### src/rtl/booth_seq.sv
// Operand/result sequencer for a byte-serial Booth multiplier.
// Optional WAIT timeout abort: define BOOTH_SEQ_TIMEOUT_EN.
module booth_seq #(
  parameter int TIMEOUT_CYCLES = 64
) (
  input  logic        clk,
  input  logic        rst_n,
  input  logic        op_valid,
  output logic        op_ready,
  input  logic [7:0]  op_m,
  input  logic [7:0]  op_q,
  output logic        mul_enable,
  output logic [7:0]  mul_inbus,
  input  logic        mul_done,
  input  logic [7:0]  mul_outbus,
  output logic        res_valid,
  input  logic        res_ready,
  output logic [15:0] res_product,
  output logic        res_error
);

  typedef enum logic [2:0] {
    IDLE, LOAD_M, LOAD_Q, WAIT, CAP_HI, CAP_LO, RESULT
  } state_t;

  state_t state, state_nx;

  logic [7:0] m_r, q_r, hi_r, lo_r;
  logic       expired;

`ifdef BOOTH_SEQ_TIMEOUT_EN
  localparam int CW = $clog2(TIMEOUT_CYCLES + 1);

  logic [CW-1:0] cnt;
  logic          err_r;

  assign expired = (state == WAIT) && !mul_done &&
                   (cnt == CW'(TIMEOUT_CYCLES - 1));

  // cleared while in LOAD_Q so the first WAIT cycle sees zero
  always_ff @(posedge clk or negedge rst_n) begin
    if (!rst_n) begin
      cnt <= '0;
    end else if (state == LOAD_Q) begin
      cnt <= '0;
    end else if (state == WAIT) begin
      cnt <= cnt + 1'b1;
    end
  end

  always_ff @(posedge clk or negedge rst_n) begin
    if (!rst_n) begin
      err_r <= 1'b0;
    end else if (expired) begin
      err_r <= 1'b1;
    end else if (state == RESULT && res_ready) begin
      err_r <= 1'b0;
    end
  end

  assign res_error = err_r;
`else
  assign expired   = 1'b0;
  assign res_error = 1'b0;
`endif

  always_ff @(posedge clk or negedge rst_n) begin
    if (!rst_n) begin
      state <= IDLE;
    end else begin
      state <= state_nx;
    end
  end

  always_comb begin
    state_nx = state;
    unique case (state)
      IDLE:    if (op_valid) state_nx = LOAD_M;
      LOAD_M:  state_nx = LOAD_Q;
      LOAD_Q:  state_nx = WAIT;
      WAIT: begin
        if (mul_done)     state_nx = CAP_HI;
        else if (expired) state_nx = RESULT;
      end
      CAP_HI:  state_nx = CAP_LO;
      CAP_LO:  state_nx = RESULT;
      RESULT:  if (res_ready) state_nx = IDLE;
      default: state_nx = IDLE;
    endcase
  end

  always_comb begin
    op_ready   = 1'b0;
    mul_enable = 1'b0;
    mul_inbus  = 8'h00;
    res_valid  = 1'b0;
    unique case (state)
      IDLE:   op_ready = 1'b1;
      LOAD_M: begin
        mul_enable = 1'b1;
        mul_inbus  = m_r;
      end
      LOAD_Q: mul_inbus = q_r;
      RESULT: res_valid = 1'b1;
      default: ;
    endcase
  end

  always_ff @(posedge clk or negedge rst_n) begin
    if (!rst_n) begin
      m_r         <= 8'h00;
      q_r         <= 8'h00;
      hi_r        <= 8'h00;
      lo_r        <= 8'h00;
      res_product <= 16'h0000;
    end else begin
      unique case (state)
        IDLE: if (op_valid) begin
          m_r <= op_m;
          q_r <= op_q;
        end
        WAIT: begin
          if (mul_done) hi_r <= mul_outbus;
          else if (expired) res_product <= 16'h0000;
        end
        CAP_HI: lo_r <= mul_outbus;
        CAP_LO: res_product <= {hi_r, lo_r};
        default: ;
      endcase
    end
  end

endmodule

### config.mk
export PLATFORM = ihp-sg13g2
export DESIGN_NAME = booth_seq
export DESIGN_NICKNAME = d
export VERILOG_FILES = /design/src/rtl/booth_seq.sv
export SDC_FILE = /design/constraint.sdc
export NUM_CORES = 1
export LEC_CHECK = 0
export BUFFER_PORTS_ARGS = -buffer_cell sg13g2_buf_2
export CORE_ASPECT_RATIO = 0.6
export CORE_MARGIN = 17
export CORE_UTILIZATION = 40
export CTS_CLUSTER_SIZE = 6
export DETAILED_ROUTE_END_ITERATION = 8
export GPL_TIMING_DRIVEN = 1
export PLACE_DENSITY = 0.64
export SLEW_MARGIN = 30
export SYNTH_ARGS = -nofsm -noshare
export SYNTH_HDL_FRONTEND = slang
export SYNTH_SLANG_ARGS = --single-unit
### constraint.sdc
create_clock -name clk -period 0.8 [get_ports clk]
set_input_delay 0 -clock clk [delete_from_list [all_inputs] [get_ports clk]]
set_output_delay 0 -clock clk [all_outputs]
set_load 0.05 [all_outputs]
==> results of run 1 <==
==> cells in the final DEF, fill, tap and decap left out <==
master,count
dlygate4sd3_1,25
inv_1,5
inv_2,2
a22oi_1,8
dfrbpq_1,48
inv_4,1
nand3_1,2
buf_8,29
tielo,1
buf_1,15
nor2b_2,2
mux2_1,48
and2_1,1
a21oi_1,1
buf_2,52
nand2b_1,1
nand2_2,2
nor2_2,8
a21o_1,1
buf_4,12
o21ai_1,4
nor3_2,4
dfrbpq_2,3
==> tightest hold or removal path, cell delays in order <==
cell and delay, ps:
buf_2 70, o21ai_1 100, a21oi_1 70
==> synth_stat cells <==
cell      number
a21o_1         1
buf_2          1
nand2_2        2
inv_1          2
nand3_1        2
a22oi_1        8
tielo          1
buf_1          2
dfrbpq_1      51
nand2b_1       1
nor2_1         8
a21oi_1        1
and2_1         1
buf_4          1
inv_2          1
o21ai_1        4
nor2b_1        2
nor3_1         1
nor3_2         3
buf_8          4
mux2_1        48
==> power by group through the flow <==
stage | clock network, mW | logic, mW | registers [mW]
2_1_floorplan | 0 | 2.14 | 6.11
3_3_place_gp | 0 | 3.69 | 5.65
3_5_place_dp | 0 | 3.77 | 5.70
4_1_cts | 1.01 | 4.69 | 5.65
5_1_grt | 1.09 | 5.03 | 5.76
6_report | 0.990 | 4.79 | 5.64
==> through the flow <==
| stage | utilization [%] | setup TNS (ps) | power [mW] |
|---|---|---|---|
| 2_1_floorplan | - | -7108 | 8.243 |
| 3_3_place_gp | 51.89 | -2422 | 9.341 |
| 3_5_place_dp | 51.89 | -5008 | 9.472 |
| 4_1_cts | 61.96 | -7031 | 11.34 |
| 5_1_grt | 62.46 | -11530 | 11.88 |
| 6_report | 62.46 | -8784 | 11.42 |
==> layer usage <==
layer | up-vias | track usage [%]
Metal5 | - | 0
Metal4 | 0 | 0
Metal3 | 31 | 9.107
Metal2 | 721 | 16.70
Metal1 | 815 | -
==> cells by family after synthesis <==
logic type             synth area share (%)
buffers and inverters                 3.897
flip-flops                            64.65
AO/OA/AOI/OAI                         3.748
AND/OR/NAND/NOR                       4.977
multiplexers                          22.54
other                                0.1878
==> flip-flops by register name, summed over array words and instances (netlist names) <==
register,count
hi_r,8
lo_r,8
m_r,8
q_r,8
res_product,16
state,3
==> area by class of cell <==
class                   instances  area [um2]  share of cell area [%]
clock buffers                   9       130.6                   2.307
clock inverters                 5       27.22                  0.4806
inverters                       3       25.40                  0.4486
multi-input cells              82        1252                   22.11
flip-flops and latches         51        2504                   44.22
tie cells                       1       7.258                  0.1282
repair buffers                124        1716                   30.31
==> path summary, 6_finish.rpt <==
path / start / end / slack, ps / cells after the start
max: state[0] / mul_inbus[1] / -270 / 7
min reg2reg: hi_r[4] / hi_r[4] / 320 / 1
min in group asynchronous: rst_n / hi_r[5] / 370 / 2
max reg2reg: state[0] / hi_r[5] / -210 / 6
min: op_valid / state[0] / 40 / 3
max in group asynchronous: rst_n / res_product[5] / 140 / 3
==> timing repair <==
| action | in CTS | in global routing |
|---|---|---|
| hold buffers | 24 | 1 |
| cloned | 0 | 0 |
| setup buffers | 8 | 3 |
| setup endpoints to repair | 59 | 62 |
| resized for setup | 47 | 5 |
| pin swaps | 14 | 16 |
| endpoints found under the hold margin | 32 | 3 |
==> flow_summary.json, run 1 <==
{
  "status": "finished with violations",
  "violations": "negative setup slack",
  "setup_viol": 61,
  "clk_latency_ps": 230,
  "cp_slowest_stage_delay_ps": 210,
  "drv_fanout": 0,
  "gp_congestion": 0.4872,
  "cts_tree": "built",
  "synth.distinct_cells": 21,
  "clkTransAtPathRegs_ps": 50,
  "timing.final.crit_share_pct": 133.8,
  "routed_wl_um": 8023,
  "path_delay_family": "buffers and inverters",
  "taps": 0,
  "slew-limit-headroom_pct": 91.23,
  "synth_top_area_share_pct": 64.65,
  "vias": 1567,
  "instances_no_fill": 275,
  "overflow": 0,
  "ant_nets": 0,
  "place_inst": 228,
  "place_hpwl_um": 5770,
  "final.fill_count": 422,
  "finalWorstSetupSlack_ps": -270.2,
  "netlist_area_um2": 3865,
  "cts-htree-levels": 3,
  "synth_largest_area_cell": "dfrbpq_1",
  "yosys_warnings": 1,
  "placed_area_um2": 4705,
  "power_frac_comb_pct": 41.9,
  "fmaxAchievable_mhz": 934.4,
  "hold_violations": 0,
  "synth.avg_cell_area_um2": 26.65,
  "rsz0062_at_grt": "yes",
  "pre_cts_ws_ps": -131.4,
  "hold_path_class": "input port to flip-flop",
  "grt_pass1_wl_um": 12150,
  "path_max_fanout": 6,
  "layout-drive-gt1-share_pct": 41.82,
  "grt_pass1_vias": 1729,
  "first_pass_iters": 4,
  "path_buf_inv": 4,
  "top_layer_used": "Metal4",
  "die_area_um2": 17720,
  "finalHoldWorstSlack_ps": 35.22,
  "drc_errors": 0,
  "slew_violations": 0,
  "wl_metal4_um": 159,
  "io_pins": 57,
  "sw_frac_of_total_pct": 28.86,
  "dieHeight_um": 110.1,
  "path_common_cell": "buf_8",
  "leakage_nw": 270.7,
  "core-area_um2": 9067,
  "seq_area_frac_synth_pct": 64.65,
  "finalInstanceArea_um2": 5663,
  "wl_metal3_um": 3225,
  "p_int_mw": 8.120,
  "synth_seq_cells": 51,
  "numCtsBuffers": 9,
  "cts.sinks": 51,
  "end_kind": "primary output",
  "power_density_nw_per_um2": 2016,
  "p_sw_mw": 3.294,
  "cts_root_buf": "buf_4",
  "crit_arrival_ps": 1070,
  "wl_metal2_um": 4638,
  "seqPwrFrac_pct": 49.4,
  "track_usage_pct": 6.212,
  "rows": 19,
  "maxCapViolCount": 0,
  "irDropWorstVdd_uv": 29170,
  "finalClockSkew_ps": 7.578,
  "wl_per_cell_um": 29.17,
  "crit_required_ps": 800,
  "fin_crit_ps": 1070,
  "p_clk_share_pct": 8.7,
  "crit_type": "flip-flop to primary output",
  "antenna_found_initial": 0,
  "tightest_slew_ps": 219.8,
  "critPathLaunchType": "flip-flop",
  "antennaDiodeCount": 0,
  "syn_nets": 174,
  "vias_per_cell": 5.698,
  "io_buffer_count": 55,
  "grt_max_degree": 9,
  "die_w_um": 160.9,
  "synthCells": 145,
  "slowest_stage": "dfrbpq_2",
  "path_cells": "buf_8 > buf_8 > nor2b_2 > buf_8 > a22oi_1 > nor2_2 > buf_8",
  "synthTopCellsByArea": "dfrbpq_1, mux2_1, buf_8, a22oi_1, nor2_1",
  "layout.nets": 301,
  "syn2layout_area_growth_pct": 46.53,
  "initial_core_util_pct": 42.63,
  "clk_path_buf_depth": 2,
  "initialDrtViolationCount": 64
}
Note: power is estimated with default switching activity, not from simulation.
==> run 2: changes to the inputs <==
--- a/config.mk
+++ b/config.mk
@@ -13,6 +13,7 @@
 export DETAILED_ROUTE_END_ITERATION = 8
 export GPL_TIMING_DRIVEN = 1
 export PLACE_DENSITY = 0.64
+export SKIP_LAST_GASP = 1
 export SLEW_MARGIN = 30
 export SYNTH_ARGS = -nofsm -noshare
 export SYNTH_HDL_FRONTEND = slang
==> constraint.sdc (replaced) <==
create_clock -name clk -period 0.8 [get_ports clk]
set_input_delay 0.04 -clock clk [delete_from_list [all_inputs] [get_ports clk]]
set_output_delay 0.04 -clock clk [all_outputs]
set_load 0.05 [all_outputs]
==> flow_summary.json, run 2 (synthesis gave the netlist of run 1 again) <==
{
  "status": "finished with violations",
  "violations": "negative setup slack",
  "wl_metal3_um": 3159,
  "hold_violations": 0,
  "fmaxAchievable_mhz": 939.5,
  "syn2layout_area_growth_pct": 47.14,
  "slowest_stage": "dfrbpq_2",
  "setup_viol": 62,
  "io_buffer_count": 55,
  "dieHeight_um": 110.1,
  "place_inst": 230,
  "wl_metal2_um": 4354,
  "grt_pass1_vias": 1783,
  "cp_slowest_stage_delay_ps": 210,
  "path_delay_family": "buffers and inverters",
  "path_common_cell": "buf_8",
  "multiInputGateArea_um2": 1252,
  "clkTransAtPathRegs_ps": 50,
  "crit_required_ps": 920,
  "grt_pass1_wl_um": 12000,
  "critPathLaunchType": "flip-flop",
  "track_usage_pct": 6.123,
  "antenna_found_initial": 0,
  "layout-drive-gt1-share_pct": 40.21,
  "wl_per_cell_um": 27.65,
  "regArea_um2": 2504,
  "finalWorstSetupSlack_ps": -264.4,
  "first_pass_iters": 4,
  "overflow": 0,
  "grt_max_degree": 9,
  "final_cell_mix": "buf_2, mux2_1, dfrbpq_1, buf_8, dlygate4sd3_1",
  "final.fill_count": 410,
  "path_cells": "buf_1 > buf_8 > buf_8 > nor3_2 > nand2_2 > buf_8 > mux2_1",
  "initialDrtViolationCount": 65,
  "antennaDiodeCount": 0,
  "numCtsBuffers": 9,
  "cts.sinks": 51,
  "clk_latency_ps": 240,
  "slew_violations": 0,
  "pre_cts_ws_ps": -107.3,
  "final_common_cell": "buf_2",
  "path_max_fanout": 8,
  "initial_core_util_pct": 42.63,
  "maxCapViolCount": 0,
  "die_area_um2": 17720,
  "taps": 0,
  "placed_area_um2": 4703,
  "timing.final.crit_share_pct": 133.1,
  "power_density_nw_per_um2": 2000,
  "cts-htree-levels": 3,
  "fin_crit_ps": 1064,
  "rows": 19,
  "vias_per_cell": 5.573,
  "vias": 1566,
  "wl_metal4_um": 238,
  "instances_no_fill": 281,
  "tightest_slew_ps": 218.4,
  "routed_wl_um": 7769,
  "layout.nets": 307,
  "crit_type": "flip-flop to flip-flop",
  "gp_congestion": 0.4812,
  "cts_tree": "built",
  "finalInstanceArea_um2": 5686,
  "largest_reg_flops": 16,
  "io_pins": 57,
  "rsz0062_at_grt": "yes",
  "irDropWorstVdd_uv": 32540,
  "drc_errors": 0,
  "crit_arrival_ps": 1190,
  "finalHoldWorstSlack_ps": 55.32,
  "regMostFlops": "res_product",
  "core-area_um2": 9067,
  "cts_root_buf": "buf_4",
  "clk_path_buf_depth": 2,
  "hold_path_class": "input port to flip-flop",
  "slew-limit-headroom_pct": 91.29,
  "die_w_um": 160.9,
  "path_buf_inv": 4,
  "end_kind": "flip-flop",
  "leakage_nw": 271.2,
  "drv_fanout": 0,
  "ant_nets": 0,
  "finalClockSkew_ps": 8.068,
  "place_hpwl_um": 5439
}
-- run 2: changes by cell type in the layout (fill, tap and decap cells not counted), sizes merged --
| cell | previous run | this run |
|---|---|---|
| buf | 108 | 115 |
| dlygate4sd3 | 25 | 24 |
-- run 2: repair_timing --
| action | in CTS | in global routing |
|---|---|---|
| endpoints found under the hold margin | 28 | 0 |
| setup buffers | 11 | 3 |
| gates resized for setup | 44 | 7 |
| endpoints found under the setup margin | 59 | 62 |
| pin swaps | 12 | 14 |
| hold buffers | 24 | 0 |
-- run 2: power breakdown --
group,internal [mW],switching (mW),total [mW]
clock network,0.434,0.562,0.996
logic,2.51,2.25,4.75
registers,5.18,0.450,5.63
-- run 2: worst paths after layout --
check	startpoint	end	slack, ps	cells past startpoint
hold / removal	res_ready	state[1]	60	4
setup reg to reg	state[1]	m_r[1]	-260	7
max in group asynchronous	rst_n	lo_r[6]	440	2
hold reg to reg	lo_r[0]	lo_r[0]	320	1
min in group asynchronous	rst_n	lo_r[5]	70	1
setup / recovery	state[1]	m_r[1]	-260	7
-- run 2: metrics by stage --
stage                     utilization, %  TNS, ps  power, mW
final                              62.72   -11720      11.37
after global routing               62.72   -14410      11.88
after global placement             51.87    -2838      9.326
after detailed placement           51.87    -3540      9.408
after CTS                          61.84    -7338      11.22
after floorplan                        -    -7111      8.243
-- run 2: area by class of cell --
type | count | share of cell area (%)
Sequential cell | 51 | 44.03
Timing Repair Buffer | 130 | 30.63
Multi-Input combinational cell | 82 | 22.02
Clock buffer | 9 | 2.297
Clock inverter | 5 | 0.4786
Inverter | 3 | 0.4148
Tie cell | 1 | 0.1276
-- run 2: worst min-delay path, stage by stage --
cell and delay (ps):
buf_2 60, o21ai_1 60, nand3_1 50, nand2b_1 50
-- run 2: layer usage --
layer / GRT usage, % / up-vias / part of all wire (%)
Metal5: 0 / - / 0.21
Metal2: 15.74 / 720 / 56
Metal4: 0.6980 / 2 / 3.1
Metal1: - / 819 / -
Metal3: 8.989 / 25 / 41
==> run 3: changes to the inputs <==
--- a/config.mk
+++ b/config.mk
@@ -5,14 +5,17 @@
 export SDC_FILE = /design/constraint.sdc
 export NUM_CORES = 1
 export LEC_CHECK = 0
+export ABC_AREA = 0
 export BUFFER_PORTS_ARGS = -buffer_cell sg13g2_buf_2
 export CORE_ASPECT_RATIO = 0.6
 export CORE_MARGIN = 17
 export CORE_UTILIZATION = 40
+export CTS_BUF_LIST = sg13g2_buf_4
 export CTS_CLUSTER_SIZE = 6
 export DETAILED_ROUTE_END_ITERATION = 8
 export GPL_TIMING_DRIVEN = 1
 export PLACE_DENSITY = 0.64
+export SETUP_SLACK_MARGIN = 0.05
 export SKIP_LAST_GASP = 1
 export SLEW_MARGIN = 30
 export SYNTH_ARGS = -nofsm -noshare
==> flow_summary.json, run 3 (synthesis gave the netlist of run 1 again) <==
{
  "status": "finished with violations",
  "violations": "negative setup slack",
  "regArea_um2": 2504,
  "min_from": "op_valid",
  "irDropWorstVdd_uv": 21890,
  "grt_pass1_vias": 1765,
  "drc_errors": 0,
  "regMostFlops": "res_product",
  "drv_fanout": 0,
  "timing.final.crit_share_pct": 130.1,
  "die_area_um2": 17720,
  "grt_pass1_wl_um": 12020,
  "layout.nets": 304,
  "crit_required_ps": 760,
  "cp-startpoint": "state[0]",
  "fin_setup_tns_ps": -9627,
  "clk_latency_ps": 230,
  "cts.sinks": 51,
  "track_usage_pct": 6.190,
  "io_pins": 57,
  "antennaDiodeCount": 0,
  "first_pass_iters": 4,
  "r2r-start": "state[0]",
  "dieHeight_um": 110.1,
  "finalClockSkew_ps": 6.706,
  "leakage_nw": 271.2,
  "ff2ff_path_depth": 6,
  "taps": 0,
  "wl_per_cell_um": 27.29,
  "ant_nets": 0,
  "hold_end": "state[0]",
  "final_common_cell": "buf_2",
  "finalWorstSetupSlack_ps": -241.0,
  "hold_violations": 0,
  "antenna_found_initial": 0,
  "core-area_um2": 9067,
  "end_kind": "primary output",
  "layout-drive-gt1-share_pct": 40.65,
  "maxCapViolCount": 0,
  "setup_viol": 60,
  "clkTransAtPathRegs_ps": 50,
  "pre_cts_ws_ps": -105.9,
  "cts_root_buf": "buf_4",
  "final.fill_count": 425,
  "grt_max_degree": 9,
  "path_max_fanout": 3,
  "cts_tree": "built",
  "slew_violations": 0,
  "initial_core_util_pct": 42.63,
  "routed_wl_um": 7588,
  "cts-htree-levels": 3,
  "initialDrtViolationCount": 80,
  "overflow": 0,
  "power_density_nw_per_um2": 1994,
  "multiInputGateArea_um2": 1254,
  "hold_path_class": "input port to flip-flop",
  "vias_per_cell": 5.518,
  "gp_congestion": 0.4936,
  "critPathLaunchType": "flip-flop",
  "hold_path_depth": 3,
  "slew-limit-headroom_pct": 91.67,
  "clk_path_buf_depth": 2,
  "tightest_slew_ps": 208.7,
  "vias": 1534,
  "io_buffer_count": 55,
  "syn2layout_area_growth_pct": 46.20,
  "crit_arrival_ps": 1000,
  "place_hpwl_um": 5614,
  "crit_type": "flip-flop to primary output",
  "fin_crit_ps": 1041,
  "rows": 19,
  "die_w_um": 160.9,
  "rsz0062_at_grt": "yes",
  "final_cell_mix": "buf_2, mux2_1, dfrbpq_1, buf_8, dlygate4sd3_1",
  "fmaxAchievable_mhz": 960.6,
  "r2r_slack_ps": -190,
  "largest_reg_flops": 16,
  "r2r-end": "hi_r[4]",
  "numCtsBuffers": 9
}
[run 3: changes by cell type in the layout (fill, tap and decap cells not counted), sizes merged]
| cell | change |
|---|---|
| buf | -3 |
[run 3: routing by layer]
layer	vias to the layer above	track usage, %	wire [um]
Metal2	694	16.49	4404
Metal1	822	-	-
Metal5	-	0	0
Metal3	18	9.185	3097
Metal4	0	0	86
[run 3: timing repair]
item                                    4_1_cts  5_1_grt
endpoints found under the setup margin       61       61
hold buffers                                 21        3
pin swaps                                    14       18
endpoints found under the hold margin        25        5
resized for setup                            33       17
setup buffers                                 7        3
[run 3: critical path, cell delays in order (launching register included)]
cell and delay, ps:
dfrbpq_2 210, buf_8 80, nor2b_2 70, buf_2 100, a22oi_1 90, nor2_2 100, buf_8 110
[run 3: how the worst max path moves through the flow]
stage                         endpoint  slack [ps]  cells after the start
after floorplan                 m_r[0]        -380                      5
after global placement          m_r[2]         -70                      5
after detailed placement        m_r[2]        -110                      5
after CTS                 mul_inbus[3]        -240                      6
after global routing      mul_inbus[5]        -320                      6
final                     mul_inbus[5]        -240                      6
[run 3: cell type report]
type	instances	share of cell area, %
sequential	51	44.32
clock inverter	5	0.4817
clock buffer	9	2.312
multi-input combinational	82	22.19
inverter	3	0.4175
timing repair buffer	127	30.15
tie	1	0.1285
[run 3: per-stage QoR]
stage | cell area, um2 | power [mW] | instances | hold slack (ps) | utilization [%]
detailed placement | 4696 | 9.405 | 232 | 235.1 | 51.79
CTS | 5463 | 11.05 | 274 | 4.393 | 60.26
global placement | 4696 | 9.273 | 232 | 231.6 | 51.79
floorplan | 3946 | 8.245 | 145 | 137.0 | -
global route | 5650 | 11.79 | 278 | 30.09 | 62.32
finish | 5650 | 11.27 | 278 | 36.46 | 62.32
[run 3: power breakdown]
| part | internal [mW] | switching, mW |
|---|---|---|
| Clock | 0.433 | 0.540 |
| Combinational | 2.45 | 2.21 |
| Sequential | 5.18 | 0.463 |
